===== src/rtl/orv64_typedef_pkg.sv =====
// Shared interrupt types: cause codes, mip/mie/mideleg layout,
// fixed priority order, request FSM states and winner picker.
package orv64_typedef_pkg;

  typedef enum logic [3:0] {
    ORV64_INT_U_SW   = 4'd0,
    ORV64_INT_S_SW   = 4'd1,
    ORV64_INT_M_SW   = 4'd3,
    ORV64_INT_U_TIME = 4'd4,
    ORV64_INT_S_TIME = 4'd5,
    ORV64_INT_M_TIME = 4'd7,
    ORV64_INT_U_EXT  = 4'd8,
    ORV64_INT_S_EXT  = 4'd9,
    ORV64_INT_M_EXT  = 4'd11
  } orv64_int_cause_t;

  typedef struct packed {
    logic meip;
    logic rsv10;
    logic seip;
    logic ueip;
    logic mtip;
    logic rsv6;
    logic stip;
    logic utip;
    logic msip;
    logic rsv2;
    logic ssip;
    logic usip;
  } orv64_csr_ideleg_t;

  typedef enum logic [1:0] {
    ORV64_INT_IDLE,
    ORV64_INT_REQ,
    ORV64_INT_ACK
  } orv64_int_state_t;

  localparam int ORV64_INT_NUM = 9;

  // index 0 is the highest priority
  localparam logic [8:0][3:0] ORV64_INT_PRIO = {
    ORV64_INT_U_TIME, ORV64_INT_U_SW, ORV64_INT_U_EXT,
    ORV64_INT_S_TIME, ORV64_INT_S_SW, ORV64_INT_S_EXT,
    ORV64_INT_M_TIME, ORV64_INT_M_SW, ORV64_INT_M_EXT
  };

  function automatic orv64_int_cause_t orv64_int_pick(
    input logic [11:0] elig
  );
    orv64_int_cause_t c;
    c = ORV64_INT_U_SW;
    // lowest first so the highest eligible overwrites
    for (int i = ORV64_INT_NUM - 1; i >= 0; i--) begin
      if (elig[ORV64_INT_PRIO[i]])
        c = orv64_int_cause_t'(ORV64_INT_PRIO[i]);
    end
    return c;
  endfunction

endpackage


===== src/rtl/orv64_int_sync.sv =====
// 1-bit flop-chain synchronizer, SYNC_STAGES deep, async active-low reset.
// Ports: clk, rstn, d (async in), q (synchronized out).
module orv64_int_sync #(
  parameter int SYNC_STAGES = 2
) (
  input  logic clk,
  input  logic rstn,
  input  logic d,
  output logic q
);

  logic [SYNC_STAGES-1:0] ff;

  always_ff @(posedge clk or negedge rstn) begin
    if (!rstn) ff <= '0;
    else       ff <= {ff[SYNC_STAGES-2:0], d};
  end

  assign q = ff[SYNC_STAGES-1];

endmodule


===== src/rtl/orv64_int_req_gen.sv =====
// Interrupt pending/arbitration and request FSM (IDLE/REQ/ACK).
// Ports: clk, rstn, ext_* lines, csr_mip_sw/mie/mideleg, prv,
// mstatus_mie/sie, int_ready -> int_valid, int_cause, mip_q, wfi_wake.
// Macro ORV64_INT_SYNC_EN: ext lines go through SYNC_STAGES flops.
module orv64_int_req_gen
  import orv64_typedef_pkg::*;
#(
  parameter int SYNC_STAGES = 2
) (
  input  logic              clk,
  input  logic              rstn,
  input  logic              ext_meip,
  input  logic              ext_mtip,
  input  logic              ext_msip,
  input  logic              ext_seip,
  input  orv64_csr_ideleg_t csr_mip_sw,
  input  orv64_csr_ideleg_t csr_mie,
  input  orv64_csr_ideleg_t csr_mideleg,
  input  logic [1:0]        prv,
  input  logic              mstatus_mie,
  input  logic              mstatus_sie,
  input  logic              int_ready,
  output logic              int_valid,
  output orv64_int_cause_t  int_cause,
  output orv64_csr_ideleg_t mip_q,
  output logic              wfi_wake
);

  if (SYNC_STAGES < 2 || SYNC_STAGES > 4) begin : g_bad_stages
    $error("SYNC_STAGES must be 2..4");
  end

  logic meip_s, mtip_s, msip_s, seip_s;

`ifdef ORV64_INT_SYNC_EN
  orv64_int_sync #(.SYNC_STAGES(SYNC_STAGES)) u_sync_meip (
    .clk(clk), .rstn(rstn), .d(ext_meip), .q(meip_s));
  orv64_int_sync #(.SYNC_STAGES(SYNC_STAGES)) u_sync_mtip (
    .clk(clk), .rstn(rstn), .d(ext_mtip), .q(mtip_s));
  orv64_int_sync #(.SYNC_STAGES(SYNC_STAGES)) u_sync_msip (
    .clk(clk), .rstn(rstn), .d(ext_msip), .q(msip_s));
  orv64_int_sync #(.SYNC_STAGES(SYNC_STAGES)) u_sync_seip (
    .clk(clk), .rstn(rstn), .d(ext_seip), .q(seip_s));
`else
  always_ff @(posedge clk or negedge rstn) begin
    if (!rstn) begin
      meip_s <= 1'b0;
      mtip_s <= 1'b0;
      msip_s <= 1'b0;
      seip_s <= 1'b0;
    end else begin
      meip_s <= ext_meip;
      mtip_s <= ext_mtip;
      msip_s <= ext_msip;
      seip_s <= ext_seip;
    end
  end
`endif

  logic usip_q, ssip_q, utip_q, stip_q, ueip_q;

  always_ff @(posedge clk or negedge rstn) begin
    if (!rstn) begin
      usip_q <= 1'b0;
      ssip_q <= 1'b0;
      utip_q <= 1'b0;
      stip_q <= 1'b0;
      ueip_q <= 1'b0;
    end else begin
      usip_q <= csr_mip_sw.usip;
      ssip_q <= csr_mip_sw.ssip;
      utip_q <= csr_mip_sw.utip;
      stip_q <= csr_mip_sw.stip;
      ueip_q <= csr_mip_sw.ueip;
    end
  end

  // hardware-owned fields of the sw vector are ignored
  logic unused_sw;
  assign unused_sw = ^{csr_mip_sw.meip, csr_mip_sw.rsv10,
                       csr_mip_sw.seip, csr_mip_sw.mtip,
                       csr_mip_sw.rsv6, csr_mip_sw.msip,
                       csr_mip_sw.rsv2};

  always_comb begin
    mip_q      = '0;
    mip_q.meip = meip_s;
    mip_q.mtip = mtip_s;
    mip_q.msip = msip_s;
    mip_q.seip = seip_s;
    mip_q.usip = usip_q;
    mip_q.ssip = ssip_q;
    mip_q.utip = utip_q;
    mip_q.stip = stip_q;
    mip_q.ueip = ueip_q;
  end

  logic        m_en, s_en, any_elig;
  logic [11:0] pend, ie, dl, elig;

  assign m_en = (prv != 2'd3) | mstatus_mie;
  assign s_en = (prv == 2'd0) | ((prv == 2'd1) & mstatus_sie);

  assign pend = mip_q;
  assign ie   = csr_mie;
  assign dl   = csr_mideleg;
  assign elig = pend & ie &
                ((~dl & {12{m_en}}) | (dl & {12{s_en}}));

  assign any_elig = |elig;
  assign wfi_wake = |(pend & ie);

  orv64_int_state_t state;

  always_ff @(posedge clk or negedge rstn) begin
    if (!rstn) begin
      state     <= ORV64_INT_IDLE;
      int_valid <= 1'b0;
      int_cause <= ORV64_INT_U_SW;
    end else begin
      unique case (state)
        ORV64_INT_IDLE: begin
          if (any_elig) begin
            state     <= ORV64_INT_REQ;
            int_valid <= 1'b1;
            int_cause <= orv64_int_pick(elig);
          end
        end
        ORV64_INT_REQ: begin
          // an accept wins over a same-cycle withdraw
          if (int_ready) begin
            state     <= ORV64_INT_ACK;
            int_valid <= 1'b0;
          end else if (!elig[int_cause]) begin
            state     <= ORV64_INT_IDLE;
            int_valid <= 1'b0;
          end
        end
        ORV64_INT_ACK: begin
          state <= ORV64_INT_IDLE;
        end
        default: begin
          state     <= ORV64_INT_IDLE;
          int_valid <= 1'b0;
        end
      endcase
    end
  end

endmodule


===== config.mk =====
export PLATFORM = ihp-sg13g2
export DESIGN_NAME = orv64_int_req_gen
export DESIGN_NICKNAME = d
export VERILOG_FILES = /design/src/rtl/orv64_typedef_pkg.sv /design/src/rtl/orv64_int_sync.sv /design/src/rtl/orv64_int_req_gen.sv
export SDC_FILE = /design/constraint.sdc
export NUM_CORES = 1
export LEC_CHECK = 0
export BUFFER_PORTS_ARGS = -buffer_cell sg13g2_buf_2
export CAP_MARGIN = 20
export CORE_MARGIN = 20
export CORE_UTILIZATION = 35
export CTS_CLUSTER_DIAMETER = 150
export DETAILED_ROUTE_END_ITERATION = 7
export PLACE_DENSITY_LB_ADDON = 0.15
export SLEW_MARGIN = 15
export SYNTH_ARGS = -nofsm -noshare
export SYNTH_HDL_FRONTEND = slang
export SYNTH_SLANG_ARGS = --single-unit

===== constraint.sdc =====
create_clock -name clk -period 1 [get_ports clk]
set_input_delay 0.05 -clock clk [delete_from_list [all_inputs] [get_ports clk]]
set_output_delay 0.05 -clock clk [all_outputs]
set_load 0.1 [all_outputs]

# Yosys cells after proc, flatten, opt, wreduce, memory -nomap -nowiden
# Cells that the tools add are included.
# W data, S select, Z words.
[word_totals] out_inout_bits=18 wordCells=55 reg_bits=16 inputBits=47
[classes] eq_ne=6 bitwise=10 magnitude_cmp=1 n_reduce_logical=7 mux=19
[ops] cell="$and A12 B12 Y12" count=4
[ops] cell="$mux W4" count=8
[ops] cell="$reduce_or A12 Y1" count=2
[ops] cell="$not A12 Y12" count=1
[ops] cell="$or A12 B12 Y12" count=1
[ops] cell="$mux W2" count=3
[ops] cell="$lt A4 B5 Y1 const B" count=1
[ops] cell="$bmux W1 S4" count=1
[ops] cell="$eq A2 B1 Y1 const B" count=2
[ops] cell="$logic_not A2 Y1" count=2
[ops] cell="$mux W1" count=4
[ops] cell="$ne A2 B2 Y1 const B" count=2
[ops] cell="$pmux W2 S2" count=1
[ops] cell="$reduce_and A2 Y1" count=2
[ops] cell="$mux W3" count=1
[ops] cell="$ne A3 B3 Y1 const B" count=1
[ops] cell="$pmux W1 S3" count=1
[ops] cell="$reduce_and A3 Y1" count=1
[ops] cell="$eq A2 B2 Y1 const B" count=1
[ops] cell="$or A1 B1 Y1" count=2
[ops] cell="$and A1 B1 Y1" count=1
[ops] cell="$not A1 Y1" count=1

# Longest topological paths before layout
# Gate-level depths: netlist of run 1.
[depth] ltp_word=15 depth_mapped=8 depth_no_buf=7

# Worst setup path before layout of run 1
# No wires, ideal clock.
[synth_timing] path_kind="register to register" startpoint="register int_cause[3]" endpoint="register int_valid" slack_ps=-317 stages_incl_launch_ff=8 required_time_ps=873 n_path_buf=0 synth_period_minus_slack_ps=1317 setup_time_ps=127 arrival_ps=1190 path_cell_list="dfrbpq_1 > inv_1 > nor4_1 > nand4_1 > nand3_1 > a221oi_1 > and2_1 > o21ai_1"
[synth_via] elab_chain_len=4
[synth_lines] element="start: declaration" line="orv64_int_req_gen.sv:24" source="output orv64_int_cause_t int_cause,"
[synth_lines] element="start signal: assignment" line="orv64_int_req_gen.sv:126" source="int_cause <= orv64_int_pick(elig);"
[synth_lines] element="$bmux W1 S4" line="orv64_int_req_gen.sv:134" source="end else if (!elig[int_cause]) begin"
[synth_lines] element="$mux W1 (not written as such)" line="orv64_int_req_gen.sv:134"
[synth_lines] element="$ne A3 B3 Y1 (no line)"
[synth_lines] element="$reduce_and A3 Y1 (no line)"
[synth_lines] element="end signal: assignment" line="orv64_int_req_gen.sv:133" source="int_valid <= 1'b0;"
[synth_lines] element="end signal: assignment" line="orv64_int_req_gen.sv:136" source="int_valid <= 1'b0;"
[synth_lines] element="end signal: assignment" line="orv64_int_req_gen.sv:144" source="int_valid <= 1'b0;"
[synth_lines] element="end: declaration" line="orv64_int_req_gen.sv:23" source="output logic int_valid,"
# No other way between the ends. The select of a mux whose other input is x is not followed.
# A chain may end at the register's enable or synchronous reset.

# Final worst setup path of run 1
[layout_timing] startpoint="register utip_q" endpoint="register int_valid"
[layout_via] elab_chain_len=6 word_cells_on_any_way=8 classes_between="2 x eq/ne; 2 x mux; 2 x bitwise; 2 x reduce/logical"
[layout_lines] element="start: declaration" line="orv64_int_req_gen.sv:60" source="logic usip_q, ssip_q, utip_q, stip_q, ueip_q;"
[layout_lines] element="start signal: assignment" line="orv64_int_req_gen.sv:72" source="utip_q <= csr_mip_sw.utip;"
[layout_lines] element="$and A12 B12 Y12 (*) (2 in a row)" line="orv64_int_req_gen.sv:107" source="assign elig = pend & ie &"
[layout_lines] element="$bmux W1 S4" line="orv64_int_req_gen.sv:134"
[layout_lines] element="$mux W1 (not written as such)" line="orv64_int_req_gen.sv:134"
[layout_lines] element="$ne A3 B3 Y1 (no line)"
[layout_lines] element="$reduce_and A3 Y1 (no line) (*)"
# Mark *: on every way between the ends. The rest lies on a longest branch, timed or not. The select of a mux whose other input is x is not followed.

==> results of run 1 <==
==> routing by layer <==
layer	vias to the layer above	GRT usage, %	share of wire (%)	wire (µm)
Metal1	674	-	-	-
Metal5	-	0	0	0
Metal3	44	9.20	44	2400
Metal2	576	15.9	52	2850
Metal4	0	0.155	4.0	221
==> report_power, final <==
part | switching, mW | total [mW] | internal, mW
clock network | 0.159 | 0.376 | 0.217
registers | 0.0832 | 1.14 | 1.06
logic | 0.697 | 1.07 | 0.374
==> area by class of cell <==
cell class | instances | area, µm²
clock buffers | 8 | 94.3
fillers | 283 | 1850
inverters | 6 | 34.5
multi-input cells | 90 | 998
flip-flops and latches | 16 | 802
tie cells | 3 | 21.8
repair buffers | 122 | 1100
==> metrics by stage <==
stage	setup slack, ns	hold WS (ns)
3_3_place_gp	-0.153	0.141
6_report	-0.0483	0.0283
5_1_grt	-0.103	0.0248
2_1_floorplan	-0.0536	0.0822
3_5_place_dp	-0.206	0.141
4_1_cts	-0.0424	0.0224
==> path summary, 6_finish.rpt <==
check / from / endpoint / slack, ns / depth (start not counted)
min in group clk: int_ready / state[1]$_DFFE_PN0P_ / 0.03 / 3
setup reg to reg: utip_q$_DFF_PN0_ / int_valid$_DFFE_PN0P_ / -0.05 / 8
hold reg to reg: int_valid$_DFFE_PN0P_ / int_valid$_DFFE_PN0P_ / 0.32 / 2
setup / recovery: utip_q$_DFF_PN0_ / int_valid$_DFFE_PN0P_ / -0.05 / 8
max in group asynchronous: rstn / utip_q$_DFF_PN0_ / 0.67 / 2
hold / removal: rstn / meip_s$_DFF_PN0_ / 0.03 / 1
==> synth_stat cells (all sizes together) <==
master | instances | share of area (%)
buf | 14 | 6.8
mux2 | 4 | 3.9
or2 | 1 | 0.49
a221oi | 3 | 2.4
nand3 | 3 | 1.5
dfrbpq | 16 | 43
nor3 | 3 | 1.5
a22oi | 1 | 0.59
and2 | 5 | 2.5
nand2b | 4 | 2.3
nand4 | 8 | 4.7
tielo | 1 | 0.39
nor2 | 4 | 1.6
o21ai | 12 | 5.9
inv | 6 | 1.8
or4 | 1 | 0.79
a21o | 1 | 0.69
a21oi | 8 | 3.9
nor2b | 11 | 5.8
and3 | 1 | 0.69
nand2 | 18 | 7.3
nor4 | 2 | 1.8
==> cell families after synthesis <==
| kind of cell | count (synthesis) |
|---|---|
| flip-flops | 16 |
| AND/OR/NAND/NOR | 61 |
| other | 1 |
| buffers and inverters | 20 |
| AO/OA/AOI/OAI | 25 |
| multiplexers | 4 |
==> flip-flops by register name, summed over array words and instances, names as in the netlist <==
signal	cells
stip_q	1
int_cause	4
int_valid	1
utip_q	1
ssip_q	1
usip_q	1
seip_s	1
ueip_q	1
mtip_s	1
msip_s	1
meip_s	1
state	2
==> worst max-delay path: cells and delay by family (launching register included) <==
kind	cells	cell delay (ns)
flops	1	0.19
compound gates	3	0.29
buf+inv	1	0.07
simple gates	4	0.39
==> timing repair <==
item                                    in CTS  in global routing
hold buffers                                 9                  0
endpoints found under the setup margin       6                  7
gates resized for setup                     13                 22
endpoints found under the hold margin        9                  0
pin swaps                                    6                 15
setup buffers                                4                  8
==> impl_results.html, run 1 <==
<table>
<tr><th>Metric</th><th>Value</th></tr>
<tr><th colspan="2">Outcome</th></tr>
<tr><td>Result of the run</td><td>finished with violations</td></tr>
<tr><td>Violations in the final reports</td><td>setup timing</td></tr>
<tr><th colspan="2">Worst setup path</th></tr>
<tr><td>Critical path launch point type</td><td>flop</td></tr>
<tr><td>Cell occurring most often along the worst timing path</td><td>nand4_1</td></tr>
<tr><td>Crit-path max cell delay</td><td>0.21 ns</td></tr>
<tr><td>Type of destination of the critical path</td><td>flop</td></tr>
<tr><td>Maximum fanout count along the critical path</td><td>2</td></tr>
<tr><td>Start-to-end type of the worst setup path</td><td>flop to flop</td></tr>
<tr><td>Endpoint required time on the critical path</td><td>1.07 ns</td></tr>
<tr><td>Slowest-stage cell, CP</td><td>a221oi_1</td></tr>
<tr><td>Series of cell instances along the critical path</td><td>nand2_2 -&gt; a21oi_2 -&gt; buf_1 -&gt; nand4_1 -&gt; nand4_1 -&gt; a221oi_1 -&gt; and2_1 -&gt; o21ai_1</td></tr>
<tr><td>Arrival time at the worst endpoint</td><td>1.12 ns</td></tr>
<tr><th colspan="2">Drt</th></tr>
<tr><td>Routed via count</td><td>1294</td></tr>
<tr><td>Detailed Route Iter0 Violations</td><td>66</td></tr>
<tr><td>Antenna violation net count after detailed routing</td><td>0</td></tr>
<tr><td>Detailed-router iteration count before antenna repair</td><td>4</td></tr>
<tr><td>Routed length per placed instance</td><td>22.3 µm</td></tr>
<tr><td>Vias/cell</td><td>5.28</td></tr>
<tr><td>Total Routed Length</td><td>5470 µm</td></tr>
<tr><td>Post-detailed-route DRC marker count</td><td>0</td></tr>
<tr><th colspan="2">Synthesis</th></tr>
<tr><td>Mean Syn Cell Area</td><td>14.5 µm²</td></tr>
<tr><td>Warnings from Yosys</td><td>1</td></tr>
<tr><td>Post-synthesis compound-gate area fraction</td><td>13.5%</td></tr>
<tr><td>Combinational family with the most area after synthesis</td><td>simple AND/OR/NAND/NOR gates</td></tr>
<tr><td>Xor/xnor cell area share of the yosys netlist</td><td>0%</td></tr>
<tr><td>Post-synthesis simple-gate area fraction</td><td>30.9%</td></tr>
<tr><td>Number of cells produced by synthesis</td><td>127</td></tr>
<tr><td>Number of synthesized register bits</td><td>16</td></tr>
<tr><td>Multiplexer share of the synthesized area</td><td>3.95%</td></tr>
<tr><td>Synth cell types</td><td>28</td></tr>
<tr><td>Cell area after technology mapping</td><td>1840 µm²</td></tr>
<tr><td>Post-synthesis sequential area ratio</td><td>42.6%</td></tr>
<tr><th colspan="2">Power and ir drop</th></tr>
<tr><td>Total design power</td><td>2.59 mW</td></tr>
<tr><td>Total leakage power</td><td>135 nW</td></tr>
<tr><td>Cell area power density</td><td>850 nW/µm²</td></tr>
<tr><td>VDD IR-drop max</td><td>0.00864 V</td></tr>
<tr><th colspan="2">Floorplan</th></tr>
<tr><td>Number of well-tap cells placed</td><td>0</td></tr>
<tr><td>Top Ports</td><td>65</td></tr>
<tr><td>Effective utilization at floorplan</td><td>37.5%</td></tr>
<tr><td>Vertical die dimension</td><td>112 µm</td></tr>
<tr><td>Floorplan die area</td><td>12600 µm²</td></tr>
<tr><td>Width of the die</td><td>112 µm</td></tr>
<tr><td>Core area</td><td>4900 µm²</td></tr>
<tr><td>Std-Cell Rows</td><td>18</td></tr>
<tr><th colspan="2">Clock tree</th></tr>
<tr><td>Number of H-tree levels</td><td>2</td></tr>
<tr><td>Maximum number of buffers from clock root to sink</td><td>2</td></tr>
<tr><td>TritonCTS clock tree</td><td>done</td></tr>
<tr><td>Number of buffers created by CTS</td><td>5</td></tr>
<tr><td>Sinks on the clock net</td><td>16</td></tr>
<tr><td>Clock latency at the later pin of the worst-skew pair</td><td>0.19 ns</td></tr>
<tr><td>Clock Root Buffer</td><td>buf_4</td></tr>
<tr><td>CTS clk-pin slew, worst paths</td><td>0.04 ns</td></tr>
<tr><th colspan="2">Timing</th></tr>
<tr><td>Endpoints failing hold</td><td>0</td></tr>
<tr><td>Number of max-slew violations in the final report</td><td>0</td></tr>
<tr><td>Number of max-fanout violations in the final report</td><td>0</td></tr>
<tr><td>Unrepaired setup endpoints after global routing</td><td>true</td></tr>
<tr><td>Final worst setup slack</td><td>-0.0483 ns</td></tr>
<tr><td>Slew HR</td><td>90.7%</td></tr>
<tr><td>Fin crit period</td><td>1.05 ns</td></tr>
<tr><td>Setup violators final</td><td>5</td></tr>
<tr><td>Setup TNS Final</td><td>-0.173 ns</td></tr>
<tr><td>Achievable frequency</td><td>0.954 GHz</td></tr>
<tr><td>Clock Skew</td><td>0.00723 ns</td></tr>
<tr><td>Actual transition at the worst max-transition pin</td><td>0.233 ns</td></tr>
<tr><td>Share of the clock period used by the worst path after layout</td><td>105%</td></tr>
<tr><th colspan="2">Finish</th></tr>
<tr><td>Leading cell type in the layout, fill and taps excluded</td><td>buf_1</td></tr>
<tr><td>Layout cell share with drive strength beyond 1</td><td>41.2%</td></tr>
<tr><td>Number of nets in the final layout</td><td>291</td></tr>
<tr><td>Antenna diodes</td><td>0</td></tr>
<tr><td>Count of non-filler cells in the finished layout</td><td>245</td></tr>
<tr><td>Final instance area</td><td>3050 µm²</td></tr>
<tr><td>Leading cell types in the layout, fill and taps excluded</td><td>59 x buf_1, 54 x buf_2, 13 x nand2_2</td></tr>
<tr><td>Finished Core Util</td><td>62.2%</td></tr>
<tr><td>Area added between synthesis and finish</td><td>65.7%</td></tr>
<tr><th colspan="2">Global route</th></tr>
<tr><td>Number of global-route vias before repair</td><td>1252</td></tr>
<tr><td>Antenna violations before repair</td><td>0</td></tr>
<tr><td>Pin count of the biggest net entering global routing</td><td>9</td></tr>
<tr><td>Global-route congestion overflow total</td><td>0</td></tr>
<tr><td>First-pass GRT wire length</td><td>8240 µm</td></tr>
<tr><td>GR Util All Layers</td><td>6.08%</td></tr>
<tr><th colspan="2">Hold path</th></tr>
<tr><td>Class of the tightest hold or removal check</td><td>input pin to asynchronous set/reset pin</td></tr>
<tr><th colspan="2">Place</th></tr>
<tr><td>Instance count after placement with tap cells included</td><td>218</td></tr>
<tr><td>Placement Cell Area</td><td>2600 µm²</td></tr>
<tr><td>Routability cong.</td><td>0.545</td></tr>
<tr><td>Port bufs</td><td>48</td></tr>
<tr><td>Detailed Place HPWL</td><td>4370 µm</td></tr>
<tr><th colspan="2">Job</th></tr>
<tr><td>Max-capacitance violation count</td><td>0</td></tr>
</table>
Power figures use the tool's default switching activity.
==> run 2: changes to the inputs <==
clock period = 0.9 ns   (was 1 ns; I/O delays follow)
==> run 2 against run 1 <==
Net effect:
- the flow still finishes with violations (setup timing)
- die area is the same
- count of clock-buffer cells in the layout is the same
- sequential cell count is the same
- non-clock buffer count grew 20
- highest routed layer unchanged
- wire length grew 3.3%
- clock skew shrank 0.00088 ns
- register-to-register slack lost 0.13 ns
- utilization grew 3.1 points
- combinational power grew 17%
- power grew 13%
- largest cell class unchanged
- final area grew 4.9%
- clock power grew 12%
==> impl_results.html, run 2 (synthesis gave the netlist of run 1 again) <==
<table>
<tr><th>Metric</th><th>Value</th></tr>
<tr><th colspan="2">Drt</th></tr>
<tr><td>Routed length per placed instance</td><td>21.3 µm (-4.5%)</td></tr>
<tr><td>Routed via count</td><td>1370 (+5.9%)</td></tr>
<tr><td>Vias/cell</td><td>5.17 (-2.1%)</td></tr>
<tr><td>Detailed-router iteration count before antenna repair</td><td>4 (unchanged)</td></tr>
<tr><td>Antenna violation net count after detailed routing</td><td>0 (unchanged)</td></tr>
<tr><td>Detailed Route Iter0 Violations</td><td>72 (+9.1%)</td></tr>
<tr><td>Post-detailed-route DRC marker count</td><td>0 (unchanged)</td></tr>
<tr><td>Total Routed Length</td><td>5650 µm (+3.3%)</td></tr>
<tr><th colspan="2">Worst setup path</th></tr>
<tr><td>Arrival time at the worst endpoint</td><td>1.14 ns (+0.02 ns)</td></tr>
<tr><td>Endpoint required time on the critical path</td><td>0.96 ns (-0.11 ns)</td></tr>
<tr><td>R2r startpoint</td><td>ueip_q$_DFF_PN0_</td></tr>
<tr><td>Number of buffers and inverters on the critical path</td><td>0 (-1)</td></tr>
<tr><td>Type of destination of the critical path</td><td>flop</td></tr>
<tr><td>Maximum fanout count along the critical path</td><td>4 (+2)</td></tr>
<tr><td>Worst r2r dst</td><td>int_cause[3]$_DFFE_PN0P_</td></tr>
<tr><td>Setup slack, reg-to-reg</td><td>-0.18 ns (-0.13 ns)</td></tr>
<tr><td>Top delay family on crit path</td><td>simple AND/OR/NAND/NOR gates</td></tr>
<tr><td>Crit-path max cell delay</td><td>0.19 ns (-0.02 ns)</td></tr>
<tr><td>Slowest-stage cell, CP</td><td>dfrbpq_2</td></tr>
<tr><td>Start-to-end type of the worst setup path</td><td>flop to flop</td></tr>
<tr><td>Number of cells on the worst reg-to-reg path</td><td>7 (-1)</td></tr>
<tr><td>Series of cell instances along the critical path</td><td>nand2_2 -&gt; a21oi_2 -&gt; a22oi_1 -&gt; nand2b_1 -&gt; nor4_2 -&gt; nand2b_2 -&gt; mux2_1</td></tr>
<tr><td>Critical path launch point type</td><td>flop</td></tr>
<tr><th colspan="2">Floorplan</th></tr>
<tr><td>Floorplan die area</td><td>12600 µm² (unchanged)</td></tr>
<tr><td>Std-Cell Rows</td><td>18 (unchanged)</td></tr>
<tr><td>Vertical die dimension</td><td>112 µm (unchanged)</td></tr>
<tr><td>Top Ports</td><td>65 (unchanged)</td></tr>
<tr><td>Number of well-tap cells placed</td><td>0 (unchanged)</td></tr>
<tr><td>Effective utilization at floorplan</td><td>37.5% (unchanged)</td></tr>
<tr><td>Core area</td><td>4900 µm² (unchanged)</td></tr>
<tr><td>Width of the die</td><td>112 µm (unchanged)</td></tr>
<tr><th colspan="2">Outcome</th></tr>
<tr><td>Result of the run</td><td>finished with violations</td></tr>
<tr><td>Violations in the final reports</td><td>setup timing</td></tr>
<tr><th colspan="2">Clock tree</th></tr>
<tr><td>CTS clk-pin slew, worst paths</td><td>0.04 ns (about the same)</td></tr>
<tr><td>Number of H-tree levels</td><td>2 (unchanged)</td></tr>
<tr><td>Number of buffers created by CTS</td><td>5 (unchanged)</td></tr>
<tr><td>Sinks on the clock net</td><td>16 (unchanged)</td></tr>
<tr><td>TritonCTS clock tree</td><td>done</td></tr>
<tr><td>Clock latency at the later pin of the worst-skew pair</td><td>0.19 ns (about the same)</td></tr>
<tr><td>Maximum number of buffers from clock root to sink</td><td>2 (unchanged)</td></tr>
<tr><td>Clock Root Buffer</td><td>buf_4</td></tr>
<tr><th colspan="2">Global route</th></tr>
<tr><td>GR Util All Layers</td><td>6.55% (+0.47 points)</td></tr>
<tr><td>Number of global-route vias before repair</td><td>1362 (+8.8%)</td></tr>
<tr><td>Global-route congestion overflow total</td><td>0 (unchanged)</td></tr>
<tr><td>Pin count of the biggest net entering global routing</td><td>9 (unchanged)</td></tr>
<tr><td>First-pass GRT wire length</td><td>8840 µm (+7.3%)</td></tr>
<tr><td>Antenna violations before repair</td><td>0 (unchanged)</td></tr>
<tr><th colspan="2">Power and ir drop</th></tr>
<tr><td>Net switching power figure</td><td>1.07 mW (+14%)</td></tr>
<tr><td>Switching share of power</td><td>36.5% (+0.18 points)</td></tr>
<tr><td>Total design power</td><td>2.93 mW (+13%)</td></tr>
<tr><td>VDD IR-drop max</td><td>0.00880 V (+1.9%)</td></tr>
<tr><td>Combinational Power Share</td><td>42.7% (+1.3 points)</td></tr>
<tr><td>Portion of total power attributed to the clock network</td><td>14.3% (-0.2 points)</td></tr>
<tr><td>Portion of total power attributed to sequential cells</td><td>43.0% (-1.1 points)</td></tr>
<tr><td>Cell area power density</td><td>917 nW/µm² (+8.0%)</td></tr>
<tr><td>Cell internal pwr</td><td>1.86 mW (+13%)</td></tr>
<tr><td>Total leakage power</td><td>131 nW (-3.1%)</td></tr>
<tr><th colspan="2">Timing</th></tr>
<tr><td>Fin crit period</td><td>1.08 ns (+0.0327 ns)</td></tr>
<tr><td>Number of max-slew violations in the final report</td><td>0 (unchanged)</td></tr>
<tr><td>Achievable frequency</td><td>0.925 GHz (-3.0%)</td></tr>
<tr><td>Worst hold slack after final layout</td><td>0.0205 ns (-0.00778 ns)</td></tr>
<tr><td>Final worst setup slack</td><td>-0.181 ns (-0.133 ns)</td></tr>
<tr><td>Unrepaired setup endpoints after global routing</td><td>true</td></tr>
<tr><td>Share of the clock period used by the worst path after layout</td><td>120% (+15 points)</td></tr>
<tr><td>Endpoints failing hold</td><td>0 (unchanged)</td></tr>
<tr><td>Number of max-fanout violations in the final report</td><td>0 (unchanged)</td></tr>
<tr><td>Setup violators final</td><td>7 (+2)</td></tr>
<tr><td>Clock Skew</td><td>0.00635 ns (-0.000876 ns)</td></tr>
<tr><td>Slew HR</td><td>90.6% (-0.12 points)</td></tr>
<tr><td>Actual transition at the worst max-transition pin</td><td>0.236 ns (+0.00294 ns)</td></tr>
<tr><th colspan="2">Finish</th></tr>
<tr><td>Layout cell share with drive strength beyond 1</td><td>37.0% (-4.2 points)</td></tr>
<tr><td>Antenna diodes</td><td>0 (unchanged)</td></tr>
<tr><td>Register bank with the most flops</td><td>int_cause</td></tr>
<tr><td>Number of nets in the final layout</td><td>311 (+6.9%)</td></tr>
<tr><td>Final instance area</td><td>3200 µm² (+4.9%)</td></tr>
<tr><td>Max reg flops</td><td>4 (unchanged)</td></tr>
<tr><td>Leading cell types in the layout, fill and taps excluded</td><td>78 x buf_1, 54 x buf_2, 13 x nand2_2</td></tr>
<tr><td>Count of non-filler cells in the finished layout</td><td>265 (+8.2%)</td></tr>
<tr><td>Filler cell count</td><td>254 (-10%)</td></tr>
<tr><td>Leading cell type in the layout, fill and taps excluded</td><td>buf_1</td></tr>
<tr><td>Finished Core Util</td><td>65.3% (+3.1 points)</td></tr>
<tr><td>Top Registers</td><td>int_cause (4), state (2)</td></tr>
<tr><td>Area added between synthesis and finish</td><td>73.9%</td></tr>
<tr><th colspan="2">Hold path</th></tr>
<tr><td>Worst Hold End</td><td>state[1]$_DFFE_PN0P_</td></tr>
<tr><td>Beginning of the worst hold path</td><td>int_ready</td></tr>
<tr><td>Hold-critical path depth</td><td>3</td></tr>
<tr><td>Class of the tightest hold or removal check</td><td>input pin to flop</td></tr>
<tr><th colspan="2">Place</th></tr>
<tr><td>Routability cong.</td><td>0.542 (-0.46%)</td></tr>
<tr><td>Placement Cell Area</td><td>2690 µm² (+3.4%)</td></tr>
<tr><td>Port bufs</td><td>48 (unchanged)</td></tr>
<tr><td>Instance count after placement with tap cells included</td><td>228 (+4.6%)</td></tr>
<tr><td>Detailed Place HPWL</td><td>4420 µm (+1.2%)</td></tr>
<tr><th colspan="2">Job</th></tr>
<tr><td>Max-capacitance violation count</td><td>0 (unchanged)</td></tr>
</table>
-- run 2: area by class of cell --
class	count	area, µm²	share of cell area [%]
multi-input cells	90	992	31.0
inverters	6	34.5	1.08
tie cells	3	21.8	0.681
flip-flops and latches	16	797	24.9
clock buffers	8	94.3	2.95
repair buffers	142	1260	39.3
-- run 2: metal layers --
layer | up-vias | routed length, µm | global-route usage (%)
Metal1 | 714 | - | -
Metal2 | 619 | 3000 | 16.8
Metal3 | 37 | 2420 | 9.87
Metal4 | 0 | 226 | 0.542
Metal5 | - | 0 | 0
-- run 2: how the worst max path moves through the flow --
stage / start / to / slack [ns] / cells after the start
finish: ueip_q$_DFF_PN0_ / int_cause[3]$_DFFE_PN0P_ / -0.18 / 7
CTS: utip_q$_DFF_PN0_ / int_valid$_DFFE_PN0P_ / -0.13 / 8
global placement: prv[1] / int_cause[3]$_DFFE_PN0P_ / -0.24 / 8
floorplan: prv[1] / int_cause[2]$_DFFE_PN0P_ / -0.15 / 7
detailed placement: prv[1] / int_cause[3]$_DFFE_PN0P_ / -0.32 / 8
global route: usip_q$_DFF_PN0_ / int_cause[3]$_DFFE_PN0P_ / -0.23 / 7
-- run 2: timing repair --
action | in CTS | in global routing
setup buffers | 18 | 4
hold endpoints to repair | 9 | 0
pin swaps | 12 | 4
endpoints found under the setup margin | 7 | 7
gates resized for setup | 28 | 3
hold buffers | 9 | 0
-- run 2: metrics by stage --
stage          setup TNS (ns)  setup WS [ns]
2_1_floorplan          -0.639         -0.149
3_3_place_gp            -1.37         -0.241
3_5_place_dp            -1.71         -0.318
4_1_cts                -0.625         -0.131
5_1_grt                 -1.22         -0.226
6_report               -0.847         -0.181
-- run 2: worst reg2reg max path: cells and delay by family (launching register included) --
kind | cells | stage delay, ns
flip-flops | 1 | 0.19
AND/OR/NAND/NOR | 4 | 0.43
multiplexers | 1 | 0.18
AO/OA/AOI/OAI | 2 | 0.17
-- run 2: power by group through the flow --
stage	clock [mW]	sequential, mW	combinational, mW
5_1_grt	0.471	1.28	1.32
4_1_cts	0.434	1.26	1.24
2_1_floorplan	0	1.60	0.440
6_report	0.420	1.26	1.25
3_5_place_dp	0	1.26	1.17
3_3_place_gp	0	1.26	1.15
==> run 3: changes to the inputs <==
CELL_PAD_IN_SITES_DETAIL_PLACEMENT = 1   (was not set)
CELL_PAD_IN_SITES_GLOBAL_PLACEMENT = 1   (was not set)
CORE_UTILIZATION = 30   (was 35)
==> run 3 against run 2 <==
Net effect:
- the run still ends with setup timing unresolved
- worst setup slack improved by 0.0041 ns
- sequential cell count did not move
- non-clock buffer count fell by 14
- global-route usage fell by 0.22 points
- sequential share of layout area rose by 1.1 points
- register-to-register slack barely moved
- final area fell by 4.4%
- maximum frequency rose by 0.38%
- utilization fell by 11 points
- final cell count fell by 5.3%
- via count fell by 5.8%
- critical endpoint is now int_cause[2]$_DFFE_PN0P_
- largest power group unchanged
==> impl_results.html, run 3 (synthesis gave the netlist of run 1 again) <==
<table>
<tr><th>Metric</th><th>Value</th></tr>
<tr><th colspan="2">Floorplan</th></tr>
<tr><td>Std-Cell Rows</td><td>19 (+1)</td></tr>
<tr><td>Width of the die</td><td>118 µm (+5.2%)</td></tr>
<tr><td>Effective utilization at floorplan</td><td>32.9% (-4.6 points)</td></tr>
<tr><td>Core area</td><td>5580 µm² (+14%)</td></tr>
<tr><td>Floorplan die area</td><td>14000 µm² (+11%)</td></tr>
<tr><td>Number of well-tap cells placed</td><td>0 (unchanged)</td></tr>
<tr><td>Vertical die dimension</td><td>118 µm (+5.2%)</td></tr>
<tr><td>Top Ports</td><td>65 (unchanged)</td></tr>
<tr><th colspan="2">Worst setup path</th></tr>
<tr><td>Arrival time at the worst endpoint</td><td>1.14 ns (about the same)</td></tr>
<tr><td>Critical Path Start</td><td>stip_q$_DFF_PN0_</td></tr>
<tr><td>Critical path launch point type</td><td>flop</td></tr>
<tr><td>R2r startpoint</td><td>stip_q$_DFF_PN0_</td></tr>
<tr><td>Worst setup path end</td><td>int_cause[2]$_DFFE_PN0P_</td></tr>
<tr><td>Start-to-end type of the worst setup path</td><td>flop to flop</td></tr>
<tr><td>Endpoint required time on the critical path</td><td>0.97 ns (about the same)</td></tr>
<tr><td>Type of destination of the critical path</td><td>flop</td></tr>
<tr><td>Number of cells on the worst reg-to-reg path</td><td>7 (unchanged)</td></tr>
<tr><td>Setup slack, reg-to-reg</td><td>-0.18 ns (about the same)</td></tr>
<tr><td>Crit-path max cell delay</td><td>0.19 ns (about the same)</td></tr>
<tr><td>Worst r2r dst</td><td>int_cause[2]$_DFFE_PN0P_</td></tr>
<tr><td>Maximum fanout count along the critical path</td><td>4 (unchanged)</td></tr>
<tr><td>Slowest-stage cell, CP</td><td>dfrbpq_1</td></tr>
<tr><td>Series of cell instances along the critical path</td><td>nand2_2 -&gt; a221oi_1 -&gt; buf_2 -&gt; a21oi_2 -&gt; o21ai_1 -&gt; and3_1 -&gt; mux2_1</td></tr>
<tr><th colspan="2">Drt</th></tr>
<tr><td>Total Routed Length</td><td>6200 µm (+9.6%)</td></tr>
<tr><td>Detailed Route Iter0 Violations</td><td>65 (-9.7%)</td></tr>
<tr><td>Detailed-router iteration count before antenna repair</td><td>4 (unchanged)</td></tr>
<tr><td>Antenna violation net count after detailed routing</td><td>0 (unchanged)</td></tr>
<tr><td>Post-detailed-route DRC marker count</td><td>0 (unchanged)</td></tr>
<tr><td>Routed length per placed instance</td><td>24.7 µm (+16%)</td></tr>
<tr><td>Routed via count</td><td>1290 (-5.8%)</td></tr>
<tr><td>Vias/cell</td><td>5.14 (-0.59%)</td></tr>
<tr><th colspan="2">Timing</th></tr>
<tr><td>Setup violators final</td><td>7 (unchanged)</td></tr>
<tr><td>Slew HR</td><td>90.9% (+0.30 points)</td></tr>
<tr><td>Number of max-slew violations in the final report</td><td>0 (unchanged)</td></tr>
<tr><td>Clock Skew</td><td>0.00516 ns (-0.00120 ns)</td></tr>
<tr><td>Actual transition at the worst max-transition pin</td><td>0.229 ns (-0.00742 ns)</td></tr>
<tr><td>Share of the clock period used by the worst path after layout</td><td>120% (-0.46 points)</td></tr>
<tr><td>Number of max-fanout violations in the final report</td><td>0 (unchanged)</td></tr>
<tr><td>Fin crit period</td><td>1.08 ns (-0.00410 ns)</td></tr>
<tr><td>Achievable frequency</td><td>0.929 GHz (+0.38%)</td></tr>
<tr><td>Unrepaired setup endpoints after global routing</td><td>true</td></tr>
<tr><td>Final worst setup slack</td><td>-0.177 ns (+0.00410 ns)</td></tr>
<tr><td>Endpoints failing hold</td><td>0 (unchanged)</td></tr>
<tr><th colspan="2">Power and ir drop</th></tr>
<tr><td>VDD IR-drop max</td><td>0.00870 V (-1.1%)</td></tr>
<tr><td>Cell area power density</td><td>953 nW/µm² (+3.9%)</td></tr>
<tr><td>Total leakage power</td><td>151 nW (+15%)</td></tr>
<tr><th colspan="2">Place</th></tr>
<tr><td>Placement Cell Area</td><td>2600 µm² (-3.3%)</td></tr>
<tr><td>DP Worst Slack</td><td>-0.327 ns (-0.00864 ns)</td></tr>
<tr><td>Detailed Place HPWL</td><td>4870 µm (+10%)</td></tr>
<tr><td>Instance count after placement with tap cells included</td><td>219 (-3.9%)</td></tr>
<tr><td>Routability cong.</td><td>0.561 (+3.5%)</td></tr>
<tr><td>Port bufs</td><td>48 (unchanged)</td></tr>
<tr><th colspan="2">Outcome</th></tr>
<tr><td>Result of the run</td><td>finished with violations</td></tr>
<tr><td>Violations in the final reports</td><td>setup timing</td></tr>
<tr><th colspan="2">Global route</th></tr>
<tr><td>First-pass GRT wire length</td><td>9600 µm (+8.6%)</td></tr>
<tr><td>Antenna violations before repair</td><td>0 (unchanged)</td></tr>
<tr><td>Most crowded layer after global routing</td><td>Metal2</td></tr>
<tr><td>Global-route congestion overflow total</td><td>0 (unchanged)</td></tr>
<tr><td>Pin count of the biggest net entering global routing</td><td>9 (unchanged)</td></tr>
<tr><td>Metal3 track demand over resource in global routing</td><td>10.1% (+0.21 points)</td></tr>
<tr><td>Metal4 Use GR</td><td>0% (-0.54 points)</td></tr>
<tr><td>Metal2 Resource Use GR</td><td>16.0% (-0.80 points)</td></tr>
<tr><td>GR Util All Layers</td><td>6.33% (-0.22 points)</td></tr>
<tr><td>Number of global-route vias before repair</td><td>1479 (+8.6%)</td></tr>
<tr><th colspan="2">Finish</th></tr>
<tr><td>Final instance area</td><td>3060 µm² (-4.4%)</td></tr>
<tr><td>Number of nets in the final layout</td><td>297 (-4.5%)</td></tr>
<tr><td>Top Registers</td><td>int_cause (4), state (2)</td></tr>
<tr><td>Leading cell types in the layout, fill and taps excluded</td><td>70 x buf_1, 51 x buf_2, 12 x o21ai_1</td></tr>
<tr><td>Layout cell share with drive strength beyond 1</td><td>35.9% (-1.1 points)</td></tr>
<tr><td>Area added between synthesis and finish</td><td>66.3%</td></tr>
<tr><td>Leading cell type in the layout, fill and taps excluded</td><td>buf_1</td></tr>
<tr><td>Antenna diodes</td><td>0 (unchanged)</td></tr>
<tr><td>Max reg flops</td><td>4 (unchanged)</td></tr>
<tr><td>Register bank with the most flops</td><td>int_cause</td></tr>
<tr><td>Count of non-filler cells in the finished layout</td><td>251 (-5.3%)</td></tr>
<tr><th colspan="2">Clock tree</th></tr>
<tr><td>Sinks on the clock net</td><td>16 (unchanged)</td></tr>
<tr><td>TritonCTS clock tree</td><td>done</td></tr>
<tr><td>CTS clk-pin slew, worst paths</td><td>0.04 ns (about the same)</td></tr>
<tr><td>Maximum number of buffers from clock root to sink</td><td>2 (unchanged)</td></tr>
<tr><td>Number of H-tree levels</td><td>2 (unchanged)</td></tr>
<tr><td>Clock latency at the later pin of the worst-skew pair</td><td>0.19 ns (about the same)</td></tr>
<tr><td>Clock Root Buffer</td><td>buf_4</td></tr>
<tr><td>Number of buffers created by CTS</td><td>5 (unchanged)</td></tr>
<tr><th colspan="2">Job</th></tr>
<tr><td>Max-capacitance violation count</td><td>0 (unchanged)</td></tr>
<tr><th colspan="2">Hold path</th></tr>
<tr><td>Class of the tightest hold or removal check</td><td>input pin to asynchronous set/reset pin</td></tr>
</table>
[run 3: cell count changes in the layout (fill, tap and decap cells not counted)]
cell,previous run,this run
nor3_1,2,1
buf_8,2,1
nor2_1,3,2
nand2b_2,1,2
buf_2,54,51
nor3_2,1,2
buf_4,7,5
buf_1,78,70
nand2_1,5,10
nand2b_1,3,2
nor2_2,1,2
nand2_2,13,8
[run 3: where the power goes]
part / switching (mW) / internal [mW] / total [mW]
combinational: 0.798 / 0.437 / 1.24
clock: 0.182 / 0.241 / 0.423
sequential: 0.0839 / 1.17 / 1.26
[run 3: area by class of cell]
| cell class | count | area, µm² |
|---|---|---|
| Fill cell | 417 | 2530 |
| Timing Repair Buffer | 128 | 1120 |
| Multi-Input combinational cell | 90 | 991 |
| Sequential cell | 16 | 797 |
| Clock buffer | 8 | 94.3 |
| Inverter | 6 | 34.5 |
| Tie cell | 3 | 21.8 |
[run 3: worst max-delay path, delay by kind of cell (launching register included)]
family                 cells  cell delay (ns)
muxes                      1             0.10
AOI/OAI and AO/OA          3             0.30
buffers and inverters      1             0.17
DFF                        1             0.19
and+or+nand+nor            2             0.19
[run 3: worst min-delay path by stage]
| stage | start | end | slack, ns | cells past startpoint |
|---|---|---|---|---|
| global route | rstn | meip_s$_DFF_PN0_ | 0.02 | 1 |
| floorplan | ext_meip | meip_s$_DFF_PN0_ | 0.08 | 0 |
| finish | rstn | meip_s$_DFF_PN0_ | 0.03 | 1 |
| CTS | rstn | meip_s$_DFF_PN0_ | 0.02 | 1 |
| global placement | csr_mip_sw[4] | utip_q$_DFF_PN0_ | 0.14 | 1 |
| detailed placement | ext_mtip | mtip_s$_DFF_PN0_ | 0.14 | 1 |
[run 3: per-layer routing]
layer | up-vias | part of all wire, % | wire, µm
Metal5 | - | 0 | 0
Metal4 | 0 | 1.5 | 91
Metal3 | 16 | 43 | 2680
Metal2 | 589 | 55 | 3420
Metal1 | 685 | - | -
[run 3: repair_timing]
action,4_1_cts,5_1_grt
resized for setup,15,9
hold buffers,9,0
hold endpoints to repair,9,0
pin swaps,14,4
setup buffers,14,3
setup endpoints to repair,7,7
[run 3: per-stage QoR]
step	setup TNS [ns]	utilization (%)	hold WS [ns]	total power, mW
after floorplan	-0.639	-	0.0772	2.04
after global placement	-1.55	46.5	0.136	2.41
after detailed placement	-1.78	46.5	0.136	2.44
after CTS	-1.01	53.8	0.0247	2.92
after global routing	-1.59	54.7	0.0174	3.05
final	-0.983	54.7	0.0300	2.91
